--- src/rtl/gmii_pkg.sv ---
// Shared definitions for the GMII transmit framer: state encoding,
// preamble/SFD byte constants and the saturating byte-counter helper.
package gmii_pkg;

  typedef enum logic [2:0] {
    ST_IDLE     = 3'd0,
    ST_PREAMBLE = 3'd1,
    ST_SFD      = 3'd2,
    ST_DATA     = 3'd3,
    ST_PAD      = 3'd4,
    ST_DRAIN    = 3'd5,
    ST_IFG      = 3'd6
  } tx_state_t;

  localparam logic [7:0] PREAMBLE_BYTE = 8'h55;
  localparam logic [7:0] SFD_BYTE      = 8'hD5;
  localparam logic [7:0] IDLE_BYTE     = 8'h00;

  localparam int BYTE_CNT_W = 11;
  localparam logic [BYTE_CNT_W-1:0] BYTE_CNT_MAX = '1;

  // Frame byte counter increment that sticks at its maximum value.
  function automatic logic [BYTE_CNT_W-1:0] byte_cnt_inc(input logic [BYTE_CNT_W-1:0] cnt);
    return (cnt == BYTE_CNT_MAX) ? cnt : cnt + BYTE_CNT_W'(1);
  endfunction

endpackage

--- src/rtl/gmii_ce_counter.sv ---
// Byte-time down-counter shared by the preamble and inter-frame-gap phases.
// A load is taken on any clock; counting only happens on enabled byte-times
// and stops at zero, so the zero flag marks the final byte-time of a phase.
module gmii_ce_counter #(
  parameter int W = 8
) (
  input  logic         clk,
  input  logic         rst,
  input  logic         ce,
  input  logic         load,
  input  logic [W-1:0] load_value,
  output logic         zero
);

  logic [W-1:0] count;

  // Load has priority; otherwise step down once per enabled byte-time.
  always_ff @(posedge clk) begin
    if (rst) begin
      count <= '0;
    end else if (load) begin
      count <= load_value;
    end else if (ce && (count != '0)) begin
      count <= count - W'(1);
    end
  end

  assign zero = (count == '0);

endmodule

--- src/rtl/gmii_tx_framer.sv ---
// GMII transmit framer: wraps an upstream byte stream (FCS already appended)
// with preamble and SFD, pads short frames, flags underruns with tx_er,
// drains the remainder of an aborted frame and enforces the inter-frame gap.
// All GMII outputs change only on byte-times selected by tx_ce.
module gmii_tx_framer
  import gmii_pkg::*;
#(
  parameter int PREAMBLE_LEN = 7,
  parameter int IFG_LEN      = 12,
  parameter int PAD_EN       = 1,
  parameter int MIN_LEN      = 60
) (
  input  logic        tx_clk_125,
  input  logic        rst,
  input  logic        tx_ce,
  input  logic [7:0]  s_data,
  input  logic        s_valid,
  input  logic        s_last,
  output logic        s_ready,
  output logic [7:0]  tx_d,
  output logic        tx_en,
  output logic        tx_er,
  output logic [15:0] frame_cnt,
  output logic [7:0]  underrun_cnt,
  output logic        busy
);

  // IDLE already emits the first preamble byte, so PREAMBLE covers the rest;
  // the counter is loaded with "remaining bytes minus one" so zero means last.
  localparam int PRE_LOAD_INT = (PREAMBLE_LEN >= 2) ? PREAMBLE_LEN - 2 : 0;
  localparam logic [7:0] PRE_LOAD = 8'(PRE_LOAD_INT);
  localparam logic [7:0] IFG_LOAD = 8'(IFG_LEN - 1);

  tx_state_t               state;
  logic [BYTE_CNT_W-1:0]   byte_cnt;
  logic [BYTE_CNT_W-1:0]   byte_next;
  logic                    pad_needed;
  logic                    pad_done;
  logic                    go_preamble;
  logic                    go_ifg;
  logic                    cnt_load;
  logic [7:0]              cnt_load_value;
  logic                    cnt_ce;
  logic                    cnt_zero;

  // Phase-transition decisions shared by the state machine and the counter.
  always_comb begin
    byte_next      = byte_cnt_inc(byte_cnt);
    pad_needed     = (PAD_EN != 0) && (int'(byte_next) < MIN_LEN);
    pad_done       = (int'(byte_next) >= MIN_LEN);
    go_preamble    = (state == ST_IDLE) && tx_ce && s_valid;
    go_ifg         = ((state == ST_DATA) && tx_ce && s_valid && s_last && !pad_needed) ||
                     ((state == ST_PAD) && tx_ce && pad_done) ||
                     ((state == ST_DRAIN) && s_valid && s_last);
    cnt_load       = go_preamble || go_ifg;
    cnt_load_value = go_ifg ? IFG_LOAD : PRE_LOAD;
    cnt_ce         = tx_ce && ((state == ST_PREAMBLE) || (state == ST_IFG));
  end

  gmii_ce_counter #(
    .W(8)
  ) u_phase_cnt (
    .clk       (tx_clk_125),
    .rst       (rst),
    .ce        (cnt_ce),
    .load      (cnt_load),
    .load_value(cnt_load_value),
    .zero      (cnt_zero)
  );

  assign s_ready = ((state == ST_DATA) && tx_ce) || (state == ST_DRAIN);
  assign busy    = (state != ST_IDLE);

  // Framing state machine with registered GMII outputs and statistics.
  always_ff @(posedge tx_clk_125) begin
    if (rst) begin
      state        <= ST_IDLE;
      tx_d         <= IDLE_BYTE;
      tx_en        <= 1'b0;
      tx_er        <= 1'b0;
      byte_cnt     <= '0;
      frame_cnt    <= '0;
      underrun_cnt <= '0;
    end else begin
      case (state)
        ST_IDLE: begin
          if (tx_ce) begin
            if (s_valid) begin
              tx_d  <= PREAMBLE_BYTE;
              tx_en <= 1'b1;
              tx_er <= 1'b0;
              state <= (PREAMBLE_LEN > 1) ? ST_PREAMBLE : ST_SFD;
            end else begin
              tx_d  <= IDLE_BYTE;
              tx_en <= 1'b0;
              tx_er <= 1'b0;
            end
          end
        end
        ST_PREAMBLE: begin
          if (tx_ce) begin
            tx_d  <= PREAMBLE_BYTE;
            tx_en <= 1'b1;
            tx_er <= 1'b0;
            if (cnt_zero) state <= ST_SFD;
          end
        end
        ST_SFD: begin
          if (tx_ce) begin
            tx_d     <= SFD_BYTE;
            tx_en    <= 1'b1;
            tx_er    <= 1'b0;
            byte_cnt <= '0;
            state    <= ST_DATA;
          end
        end
        ST_DATA: begin
          if (tx_ce) begin
            if (s_valid) begin
              tx_d     <= s_data;
              tx_en    <= 1'b1;
              tx_er    <= 1'b0;
              byte_cnt <= byte_next;
              if (s_last) begin
                if (pad_needed) begin
                  state <= ST_PAD;
                end else begin
                  state     <= ST_IFG;
                  frame_cnt <= frame_cnt + 16'd1;
                end
              end
            end else begin
              tx_d  <= IDLE_BYTE;
              tx_en <= 1'b1;
              tx_er <= 1'b1;
              if (underrun_cnt != 8'hFF) underrun_cnt <= underrun_cnt + 8'd1;
              state <= ST_DRAIN;
            end
          end
        end
        ST_PAD: begin
          if (tx_ce) begin
            tx_d     <= IDLE_BYTE;
            tx_en    <= 1'b1;
            tx_er    <= 1'b0;
            byte_cnt <= byte_next;
            if (pad_done) begin
              state     <= ST_IFG;
              frame_cnt <= frame_cnt + 16'd1;
            end
          end
        end
        ST_DRAIN: begin
          if (tx_ce) begin
            tx_d  <= IDLE_BYTE;
            tx_en <= 1'b0;
            tx_er <= 1'b0;
          end
          if (s_valid && s_last) state <= ST_IFG;
        end
        ST_IFG: begin
          if (tx_ce) begin
            tx_d  <= IDLE_BYTE;
            tx_en <= 1'b0;
            tx_er <= 1'b0;
            if (cnt_zero) state <= ST_IDLE;
          end
        end
        default: begin
          state <= ST_IDLE;
        end
      endcase
    end
  end

endmodule

--- config.mk ---
export PLATFORM = asap7
export DESIGN_NAME = gmii_tx_framer
export DESIGN_NICKNAME = d
export VERILOG_FILES = /design/src/rtl/gmii_pkg.sv /design/src/rtl/gmii_ce_counter.sv /design/src/rtl/gmii_tx_framer.sv
export SDC_FILE = /design/constraint.sdc
export NUM_CORES = 1
export LEC_CHECK = 0
export ABC_AREA = 0
export CORE_ASPECT_RATIO = 1.4
export CORE_MARGIN = 1.5
export CORE_UTILIZATION = 55
export CORNER = TC
export DETAILED_ROUTE_END_ITERATION = 6
export DONT_BUFFER_PORTS = 1
export GPL_TIMING_DRIVEN = 0
export MAX_ROUTING_LAYER = M5
export PLACE_DENSITY = 0.76
export SETUP_SLACK_MARGIN = 40.0
export SYNTH_ARGS = -nofsm -noshare
export SYNTH_HDL_FRONTEND = slang
export SYNTH_SLANG_ARGS = --single-unit
--- constraint.sdc ---
# times in ps, capacitances in fF
create_clock -name tx_clk_125 -period 300 [get_ports tx_clk_125]
set_clock_uncertainty 20 [all_clocks]
set_input_delay 15 -clock tx_clk_125 [delete_from_list [all_inputs] [get_ports tx_clk_125]]
set_output_delay 15 -clock tx_clk_125 [all_outputs]
set_load 5 [all_outputs]
After elaboration in Yosys (flattened, before gate mapping)
Index checks and enable logic that the tools add are counted.
{"block": "word_totals", "regBits": 56, "output_inout_bits": 36, "word_cells": 129}
{"block": "op_classes", "n_addsub": 4, "magnitude_cmp": 2, "eq_ne": 27, "muxes": 47, "n_bitwise": 1, "n_reduce_logical": 40}
{"op": "16-bit 2-to-1 mux", "n": 6}
{"op": "8-bit 2-to-1 mux", "n": 8}
{"op": "11-bit 2-to-1 mux", "n": 5}
{"op": "8-bit case mux with 5 select lines", "n": 1}
{"op": "3-bit 2-to-1 mux", "n": 13}
{"op": "11-bit case mux with 3 select lines", "n": 1}
{"op": "16-bit case mux with 2 select lines", "n": 1}
{"op": "2-bit != test (second input constant)", "n": 13}
{"op": "3-bit case mux with 7 select lines", "n": 1}
{"op": "16-bit by 1-bit adder with 16-bit output (second input constant)", "n": 1}
{"op": "1-bit logical AND", "n": 13}
{"op": "12-bit AND reduction", "n": 1}
{"op": "11-bit by 1-bit adder with 11-bit output (second input constant)", "n": 1}
{"op": "11-bit == test (second input constant)", "n": 1}
{"op": "11-bit by 6-bit greater-or-equal comparator with 1-bit output (second input constant)", "n": 1}
{"op": "11-bit by 6-bit less-than comparator with 1-bit output (second input constant)", "n": 1}
{"op": "2-bit by 1-bit != test with 1-bit output (second input constant)", "n": 5}
{"op": "3-bit == test (second input constant)", "n": 3}
{"op": "3-bit nonzero test", "n": 3}
{"op": "8-bit by 1-bit adder with 8-bit output (second input constant)", "n": 1}
{"op": "8-bit logical NOT", "n": 1}
{"op": "8-bit != test (second input constant)", "n": 1}
{"op": "4-bit AND reduction", "n": 2}
{"op": "8-bit nonzero test", "n": 1}
{"op": "24 further kinds", "n": 36}

Depth between registers and ports, before layout
Gate-level depths: netlist of run 1.
{"block": "logic_depth", "ltp_word": 9, "depth_mapped": 9, "ltp_nobuf": 6}

Cells and area by module
A second synthesis of run 1 with hierarchy kept.
{"block": "unflattened", "cells_unflattened": 398, "hier_area_um2": 48.610}
{"mod": "gmii_tx_framer", "instances": 1, "cells_each": 334, "area_per_inst_um2": 40.445}
{"mod": "gmii_ce_counter", "instances": 1, "cells_each": 64, "area_per_inst_um2": 8.165}

Least setup slack after synthesis of run 1
No wires, ideal clock.
{"block": "synth_path", "kind": "reg-to-reg", "start": "reg state[1]", "end": "reg underrun_cnt[6]", "setup_time_ps": 14.8, "t_arrival_ps": 296.8, "required_ps": 265.2, "path_slack_ps": -31.6, "path_stages_with_launch": 7, "path_buffers": 0, "cell_sequence": "DFFHQNx1 > OR2x2 > OR4x1 > OR5x1 > OR4x1 > XNOR2x1 > AND2x4"}
{"block": "synth_between", "elab_chain_len": 2}
{"element": "from (decl)", "line_no": "gmii_tx_framer.sv:34", "source": "tx_state_t state;"}
{"element": "from (signal assigned)", "line_no": "gmii_tx_framer.sv:92", "source": "state <= (PREAMBLE_LEN > 1) ? ST_PREAMBLE : ST_SFD;"}
{"element": "3-bit by 2-bit == test with 1-bit output", "line_no": "gmii_tx_framer.sv:85", "source": "case (state)"}
{"element": "4-bit AND reduction (no line)"}
{"element": "to (signal assigned)", "line_no": "gmii_tx_framer.sv:136", "source": "if (underrun_cnt != 8'hFF) underrun_cnt <= underrun_cnt + 8'd1;"}
{"element": "to (decl)", "line_no": "gmii_tx_framer.sv:24", "source": "output logic [7:0] underrun_cnt,"}
Every way passes these cells.
A chain may end at the register's enable or synchronous reset.

Final worst setup path of run 1
{"block": "layout_path", "start": "reg state[2]", "end": "reg frame_cnt[15]"}
{"block": "layout_between", "elab_chain_len": 3}
{"element": "3-bit == test or 3-bit by 2-bit == test with 1-bit output (tied branches)", "line_no": "gmii_tx_framer.sv:85"}
{"element": "2-bit != test (no line) or 2-bit nonzero test (tied branches)"}
{"element": "7-bit AND reduction (no line)"}
{"element": "to (signal assigned)", "line_no": "gmii_tx_framer.sv:129", "source": "frame_cnt <= frame_cnt + 16'd1;"}
{"element": "to (signal assigned)", "line_no": "gmii_tx_framer.sv:149", "source": "frame_cnt <= frame_cnt + 16'd1;"}
{"element": "to (decl)", "line_no": "gmii_tx_framer.sv:23", "source": "output logic [15:0] frame_cnt,"}
Several ways; a longest one is shown, not always the timed one.

==> results.sh, run 1 <==
export IMPL_synth_ff_type="DFFHQNx1"
export IMPL_drc_errors=0
export IMPL_cts_sinks=56
export IMPL_yosys_warnings=1
export IMPL_worstMarginPinSlew_ps=88.5
export IMPL_drt_initial_drc_count=70
export IMPL_p_per_area_nw_per_um2=7780
export IMPL_synthArstFlopShare_pct=0
export IMPL_cp_required_ps=332
export IMPL_final_setup_worst_slack_ps=-27.0
export IMPL_cp_top_family="simple AND/OR/NAND/NOR gates"
export IMPL_min_period_ps=327
export IMPL_grt_remaining_overflow=0
export IMPL_critical_path_class="flop to flop"
export IMPL_arrival_ps=359
export IMPL_numCtsBuffers=5
export IMPL_core_um2=77.0
export IMPL_std_cell_rows=38
export IMPL_crit_fanout=9
export IMPL_synthTopCellsByArea="DFFHQNx1 (37%), AND3x1 (5.2%), INVx1 (5.1%)"
export IMPL_synth_cells=354
export IMPL_setup_violations=41
export IMPL_hold_viol_final=0
export IMPL_totalWireLength_um=1060
export IMPL_maxCapViolations=0
export IMPL_power_total_w=0.000453
export IMPL_drive_gt1_share_pct=47.0
export IMPL_die_x_um=10.6
export IMPL_p_leak_nw=63.1
export IMPL_first_pass_iters=4
export IMPL_die_area_um2=143
export IMPL_ant_nets=0
export IMPL_max_stage_delay_ps=63
export IMPL_place_hpwl_um=643
export IMPL_synth_most_common_cell="DFFHQNx1"
export IMPL_clk_pin_slew_ps=56
export IMPL_cts_max_level=2
export IMPL_clockRootBuffer="BUFx2"
export IMPL_n_antenna_cell=0
export IMPL_wl_per_cell_um=1.96
export IMPL_clock_fmax_ghz=3.06
export IMPL_pin_count=49
export IMPL_grt_pass1_wl_um=1600
export IMPL_crit_chain="BUFx6f > BUFx12f > OR2x2 > AO221x1 > BUFx6f > OR5x1 > XNOR2x2 > AND2x2"
export IMPL_synth_nets=367
export IMPL_synth_area_um2=43.9
export IMPL_status="complete, but fails checks"
export IMPL_fin_crit_sh_pct=109
export IMPL_clockBufferDepth=2
export IMPL_cp_slowest_cell="DFFHQNx1"
export IMPL_nFillCells=341
export IMPL_start_util_pct=57.0
export IMPL_io_buffers=0
export IMPL_p_clk_share_pct=31.8
export IMPL_endpoint_kind="flop"
export IMPL_ir_worst_vdd_mv=3.67
export IMPL_vias_per_cell=6.80
export IMPL_grt_max_degree=19
export IMPL_ys_seq_elements=56
export IMPL_crit_path_start_kind="flop"
export IMPL_ys_seq_area_share_pct=37.2
export IMPL_hold_slack_ps=3.69
export IMPL_grt_util_all_layers_pct=11.2
export IMPL_switching_share_pct=26.5
export IMPL_grt_pass1_vias=3296
export IMPL_synth_top_area_share_pct=37.2
export IMPL_cts_tree="done"
export IMPL_clk_latency_ps=63
export IMPL_yosysTopAreaCell="DFFHQNx1"
export IMPL_hp_class="input pin to flop"
export IMPL_slew_violations=0
export IMPL_power_switching_w=0.000120
export IMPL_place_congestion=0.571
export IMPL_final_nets=474
export IMPL_power_frac_comb_pct=18.2
export IMPL_fin_util_pct=75.6
export IMPL_synth_cell_types=34
export IMPL_synth_avg_cell_area_um2=0.124
export IMPL_pwr_share_seq_pct=50.1
export IMPL_synth_commonest_cells="DFFHQNx1 (56), INVx1 (51), AND3x1 (26)"
export IMPL_area_growth_pct=32.6
export IMPL_die_y_um=13.6
export IMPL_cp_num_buf_inv=3
export IMPL_cpMostUsedCell="BUFx6f"
export IMPL_slew_headroom_pct=72.3
export IMPL_rsz0062_at_grt="true"
export IMPL_violations="negative setup slack"
export IMPL_internal_power_w=0.000333
export IMPL_vias=3658
repair_timing:
action / 4_1_cts / 5_1_grt
cloned: 2 / 0
hold endpoints to repair: 46 / 29
pin swaps: 28 / 23
setup buffers: 41 / 11
setup endpoints to repair: 56 / 57
gates resized for setup: 44 / 10
hold buffers: 33 / 13
registers in the layout, summed over array words and instances, names as in the netlist:
register	count
byte_cnt	11
frame_cnt	16
state	3
tx_d	8
tx_en	1
tx_er	1
u_phase_cnt.count	8
underrun_cnt	8
cell usage in the layout (no fill, tap or decap), drive strengths merged, types with 8 or more instances in the layout:
master  instances
AND2           21
DFFHQN         56
NOR2           14
OR2            12
AO21           22
OR4            13
OR3            17
INV            53
OA211           8
XNOR2          11
BUF           121
AND3           26
OA21           21
NAND2          18
layer usage:
| metal | up-vias | wire, um | track usage (%) |
|---|---|---|---|
| M7 | - | 0 | - |
| M5 | 0 | 27 | 1.95 |
| M6 | 0 | 0 | - |
| M3 | 212 | 556 | 19.3 |
| M2 | 2002 | 384 | 18.2 |
| M4 | 26 | 89 | 1.98 |
| M1 | 1418 | - | - |
path summary, 6_finish.rpt:
kind / startpoint / to / slack [ps] / depth (start not counted)
setup reg to reg: state[2] / frame_cnt[15] / -27 / 8
setup / recovery: state[2] / frame_cnt[15] / -27 / 8
hold reg to reg: u_phase_cnt.count[7] / u_phase_cnt.count[7] / 40 / 2
hold / removal: s_valid / u_phase_cnt.count[0] / 4 / 5
final cells by class:
type	instances	area (um2)	area share, %
well taps	76	2.22	3.81
clock buffers	7	1.01	1.73
clock inverters	1	0.321	0.551
inverters	53	2.48	4.26
multi-input cells	231	25.4	43.6
flip-flops and latches	56	16.3	28.0
plain buffers	14	1.65	2.83
repair buffers	100	8.84	15.2
power by group through the flow:
stage | clock network (W) | logic (W) | registers (W)
floorplan | 0 | 0.0000444 | 0.000237
global placement | 0 | 0.0000489 | 0.000238
detailed placement | 0 | 0.0000493 | 0.000238
CTS | 0.000143 | 0.0000719 | 0.000227
global route | 0.000150 | 0.0000848 | 0.000227
finish | 0.000144 | 0.0000823 | 0.000227
worst reg2reg max path: stages, from the launching register on:
cell and delay [ps]:
DFFHQNx1 63, BUFx6f 24, BUFx12f 19, OR2x2 27, AO221x1 34, BUFx6f 23, OR5x1 54, XNOR2x2 32
AND2x2 19
cells by family (layout without fill, tap and decap cells):
family	after synthesis	count (layout)	share of synthesized area, %
buffers and inverters	67	175	7.90
flip-flops	56	56	37.2
AND/OR/NAND/NOR	139	139	29.9
XOR/XNOR	14	14	5.18
AO/OA/AOI/OAI	78	78	19.8
stage by stage:
step / setup slack, ps / setup TNS (ps) / std cells / area [um2]
3_5_place_dp: -40.7 / -830 / 430 / 46.4
5_1_grt: -33.4 / -777 / 538 / 58.2
2_1_floorplan: -21.8 / -310 / 354 / 44.1
3_3_place_gp: -39.8 / -810 / 430 / 46.4
6_report: -27.0 / -478 / 538 / 58.2
4_1_cts: -26.3 / -360 / 514 / 55.7
Power figures use the tool's default switching activity.
==> run 2, diff against run 1 <==
GPL_TIMING_DRIVEN = not set   (was 0)
SETUP_SLACK_MARGIN = 2.0   (was 40.0)
==> run 2 against run 1 <==
Compared with the run above: the run still ends with negative setup slack unresolved; via count shrank 0.27%; global-route usage is 0.43 points lower; fmax grew 2.8%; register-to-register slack gained 9 ps; routed wire length fell by 7.1%; critical endpoint unchanged.
==> results.sh, run 2 (synthesized netlist as in run 1, its figures left out) <==
export IMPL_seq_area_um2=16.3
export IMPL_die_x_um=10.6
export IMPL_clock_fmax_ghz=3.14
export IMPL_layout_common_cells="BUFx3 (66), DFFHQNx1 (56), BUFx2 (55), INVx1 (50), AND3x1 (23)"
export IMPL_hp_class="input pin to flop"
export IMPL_violations="negative setup slack"
export IMPL_wl_m2_um=338
export IMPL_std_cell_rows=38
export IMPL_first_pass_iters=3
export IMPL_final_common_cell="BUFx3"
export IMPL_grt_remaining_overflow=0
export IMPL_place_hpwl_um=669
export IMPL_fin_util_pct=75.7
export IMPL_hold_path_depth=4
export IMPL_ant_nets=0
export IMPL_p_per_area_nw_per_um2=7470
export IMPL_wl_m3_um=524
export IMPL_wl_per_cell_um=1.78
export IMPL_numCtsBuffers=5
export IMPL_cts_tree="done"
export IMPL_fin_crit_sh_pct=106
export IMPL_grt_pass1_wl_um=1550
export IMPL_maxCapViolations=0
export IMPL_place_congestion=0.572
export IMPL_fin_cells=552
export IMPL_worstMarginPinSlew_ps=94.6
export IMPL_holdCritStartpoint="rst"
export IMPL_worst_r2r_setup_slack_ps=-18
export IMPL_largest_register_ffs=16
export IMPL_final_nets=488
export IMPL_status="complete, but fails checks"
export IMPL_cts_max_level=2
export IMPL_clk_pin_slew_ps=53
export IMPL_clockRootBuffer="BUFx2"
export IMPL_regMostFlops="frame_cnt"
export IMPL_p_leak_nw=64.2
export IMPL_critical_path_class="flop to flop"
export IMPL_clockBufferDepth=2
export IMPL_min_to="byte_cnt[6]"
export IMPL_fin_area_um2=58.3
export IMPL_clk_latency_ps=62
export IMPL_cp_required_ps=332
export IMPL_totalWireLength_um=982
export IMPL_drt_initial_drc_count=83
export IMPL_cts_sinks=56
export IMPL_grt_pass1_vias=3484
export IMPL_vias_per_cell=6.61
export IMPL_drive_gt1_share_pct=47.1
export IMPL_grt_util_all_layers_pct=10.8
export IMPL_setup_violations=26
export IMPL_start_util_pct=57.0
export IMPL_io_buffers=0
export IMPL_ir_worst_vdd_mv=4.61
export IMPL_multi_input_area_um2=25.0
export IMPL_final_setup_worst_slack_ps=-18.3
export IMPL_crit_fanout=13
export IMPL_slew_headroom_pct=70.4
export IMPL_r2r_start="state[0]"
export IMPL_die_y_um=13.6
export IMPL_placed_cells=478
export IMPL_pin_count=49
export IMPL_slew_violations=0
export IMPL_postPlaceCellArea_um2=50.8
export IMPL_core_um2=77.0
export IMPL_vias=3648
export IMPL_min_period_ps=318
export IMPL_nFillCells=387
export IMPL_rsz0062_at_grt="true"
export IMPL_arrival_ps=350
export IMPL_die_area_um2=143
export IMPL_hold_viol_final=0
export IMPL_timing_rr_end="frame_cnt[15]"
export IMPL_grt_max_degree=28
export IMPL_wl_m4_um=86
export IMPL_drc_errors=0
export IMPL_n_antenna_cell=0
export IMPL_reg_largest_list="frame_cnt x16, byte_cnt x11"
export IMPL_endpoint_kind="flop"
export IMPL_area_growth_pct=32.8
export IMPL_crit_path_start_kind="flop"
export IMPL_worstRegToRegCells=7
[run 2: worst max path at each step]
stage	from	endpoint	slack, ps	cells after the start
global route	state[0]	frame_cnt[15]	-23	7
CTS	state[0]	frame_cnt[15]	-17	7
finish	state[0]	frame_cnt[15]	-18	7
floorplan	state[1]	frame_cnt[12]	-22	8
detailed placement	state[0]	frame_cnt[15]	-14	7
global placement	state[0]	frame_cnt[15]	-12	7
[run 2: worst max-delay path, cell delays in order (launching register included)]
cell and delay [ps]:
DFFHQNx1 63, OR2x2 30, OR4x1 38, AO221x1 32, BUFx6f 24, OR5x1 50, XNOR2x2 31, AND2x2 19
[run 2: where the power goes]
group | total, W | internal [W] | switching (W)
Sequential | 0.000226 | 0.000224 | 0.00000211
Clock | 0.000130 | 0.0000557 | 0.0000747
Combinational | 0.0000789 | 0.0000404 | 0.0000385
[run 2: through the flow]
stage | TNS [ps] | hold slack (ps) | setup WS, ps | total power (W)
floorplan | -311 | 11.6 | -21.8 | 0.000282
global placement | -108 | -7.03 | -12.3 | 0.000292
detailed placement | -152 | -6.78 | -14.1 | 0.000292
CTS | -148 | 0.809 | -16.8 | 0.000431
global route | -381 | 1.76 | -23.1 | 0.000444
finish | -239 | 1.11 | -18.3 | 0.000436
[run 2: what timing repair did]
| action | in CTS | in global routing |
|---|---|---|
| setup buffers | 12 | 7 |
| gates resized for setup | 16 | 12 |
| hold buffers | 49 | 0 |
| setup endpoints to repair | 35 | 44 |
| pin swaps | 12 | 21 |
| endpoints found under the hold margin | 39 | 0 |
[run 2: final cells by class]
cell class | count | area share, %
multi-input combinational | 231 | 43.0
clock inverter | 1 | 0.175
timing repair buffer | 128 | 19.5
inverter | 53 | 4.08
tap | 76 | 3.80
sequential | 56 | 28.0
clock buffer | 7 | 1.50
[run 2: routing by layer]
metal | global-route usage [%] | up-vias | part of all wire [%]
M3 | 19.1 | 183 | 53
M7 | - | - | 0
M5 | 2.15 | 0 | 3.3
M2 | 16.3 | 1989 | 34
M4 | 2.15 | 31 | 8.8
M1 | - | 1445 | -
M6 | - | 0 | 0
==> run 3, diff against run 2 <==
CORE_MARGIN = 0.75   (was 1.5)
==> run 3 against run 2 <==
Compared with the run above: the run still ends with negative setup slack unresolved; count of clock-buffer cells in the layout unchanged; sequential share of layout area up 0.25 points; setup slack worse by 3.2 ps; flip-flop and latch count unchanged; fmax down 1.0%; utilization down 0.68 points; cell area down 0.90%; first-iteration DRC count down 20%; global-route usage up 3.9 points; register-to-register slack worse by 3 ps; routed wire length down 1.2%; worst hold slack better by 4.4 ps; largest cell class unchanged; largest power group unchanged.
==> results.sh, run 3 (synthesized netlist as in run 1, its figures left out) <==
export IMPL_status="complete, but fails checks"
export IMPL_violations="negative setup slack"
export IMPL_min_period_ps=321
export IMPL_cp_required_ps=330
export IMPL_drive_gt1_share_pct=46.0
export IMPL_totalWireLength_um=970
export IMPL_cts_tree="done"
export IMPL_layout_common_cells="BUFx3 (71), DFFHQNx1 (56), BUFx2 (52), INVx1 (50), AND3x1 (25)"
export IMPL_vias=3656
export IMPL_power_total_w=0.000436
export IMPL_worstRegToRegCells=7
export IMPL_clk_pin_slew_ps=49
export IMPL_std_cell_rows=38
export IMPL_seq_area_um2=16.3
export IMPL_crit_path_start_kind="flop"
export IMPL_setup_violations=31
export IMPL_ir_worst_vdd_mv=2.88
export IMPL_rsz0062_at_grt="true"
export IMPL_cts_max_level=2
export IMPL_p_leak_nw=63.2
export IMPL_slew_headroom_pct=70.6
export IMPL_clockRootBuffer="BUFx2"
export IMPL_endpoint_kind="flop"
export IMPL_final_nets=489
export IMPL_drt_initial_drc_count=66
export IMPL_grt_remaining_overflow=0
export IMPL_slew_violations=0
export IMPL_crit_fanout=12
export IMPL_hold_viol_final=0
export IMPL_fin_util_pct=75.0
export IMPL_place_congestion=0.618
export IMPL_hp_class="input pin to flop"
export IMPL_grt_util_all_layers_pct=14.7
export IMPL_cts_sinks=56
export IMPL_fin_tns_setup_ps=-324
export IMPL_arrival_ps=352
export IMPL_maxCapViolations=0
export IMPL_final_common_cell="BUFx3"
export IMPL_largest_register_ffs=16
export IMPL_grt_pass1_wl_um=1570
export IMPL_die_y_um=12.1
export IMPL_clock_fmax_ghz=3.11
export IMPL_drc_errors=0
export IMPL_numCtsBuffers=5
export IMPL_die_area_um2=109
export IMPL_reg_largest_list="frame_cnt x16, byte_cnt x11"
export IMPL_clockBufferDepth=2
export IMPL_regMostFlops="frame_cnt"
export IMPL_pin_count=49
export IMPL_ant_nets=0
export IMPL_grt_max_degree=30
export IMPL_io_buffers=0
export IMPL_worstMarginPinSlew_ps=94.1
export IMPL_start_util_pct=57.0
export IMPL_n_antenna_cell=0
export IMPL_clk_latency_ps=60
export IMPL_first_pass_iters=4
export IMPL_fin_crit_sh_pct=107
export IMPL_place_hpwl_um=652
export IMPL_core_um2=77.0
export IMPL_wl_per_cell_um=1.76
export IMPL_critical_path_class="flop to flop"
export IMPL_p_per_area_nw_per_um2=7550
export IMPL_vias_per_cell=6.62
export IMPL_hold_path_depth=4
export IMPL_nFillCells=388
export IMPL_area_growth_pct=31.6
export IMPL_multi_input_area_um2=24.6
export IMPL_die_x_um=9.05
export IMPL_final_setup_worst_slack_ps=-21.5
export IMPL_fin_cells=552
export IMPL_placed_cells=478
export IMPL_grt_pass1_vias=3450
==> run 3: where the power goes <==
part | internal (W) | switching [W]
clock network | 0.0000640 | 0.0000692
registers | 0.000224 | 0.00000211
logic | 0.0000389 | 0.0000377
total | 0.000327 | 0.000109
==> run 3: cell type report <==
class | count | area share (%)
multi-input combinational | 231 | 42.6
inverter | 53 | 4.14
timing repair buffer | 129 | 19.5
tap | 76 | 3.84
clock buffer | 7 | 1.74
sequential | 56 | 28.3
==> run 3: final timing paths <==
kind / start / to / slack [ps]
hold reg to reg: u_phase_cnt.count[7] / u_phase_cnt.count[7] / 42
hold / removal: rst / u_phase_cnt.count[3] / 6
setup / recovery: state[0] / frame_cnt[15] / -21
setup reg to reg: state[0] / frame_cnt[15] / -21
==> run 3: what timing repair did <==
item / 4_1_cts / 5_1_grt
pin swaps: 17 / 21
setup endpoints to repair: 27 / 42
setup buffers: 11 / 10
gates resized for setup: 11 / 7
hold endpoints to repair: 38 / 5
hold buffers: 47 / 2
gates cloned: 1 / 0
==> run 3: critical path: stages (launching register included) <==
cell and delay [ps]:
DFFHQNx1 65, OR2x2 32, OR4x1 38, AO221x1 31, BUFx6f 23, OR5x1 50, XNOR2x2 32, AND2x2 19
==> run 3: per-layer routing <==
metal | share of wire, % | track usage, % | wire length, um | vias to the layer above
M7 | 0 | - | 0 | -
M6 | 0 | - | 0 | 0
M5 | 3.7 | 3.30 | 36 | 0
M4 | 9.5 | 2.89 | 92 | 52
M3 | 55 | 25.4 | 529 | 234
M2 | 32 | 22.6 | 311 | 1923
M1 | - | - | - | 1447
==> run 3: per-stage QoR <==
step / hold WS [ps] / cell area [um2] / setup WS [ps]
after global routing: 3.27 / 57.8 / -27.7
after detailed placement: -6.13 / 50.9 / -16.8
after CTS: 0.0782 / 56.8 / -19.0
after floorplan: 11.6 / 44.1 / -21.8
final: 5.55 / 57.8 / -21.5
after global placement: -7.38 / 50.9 / -14.5
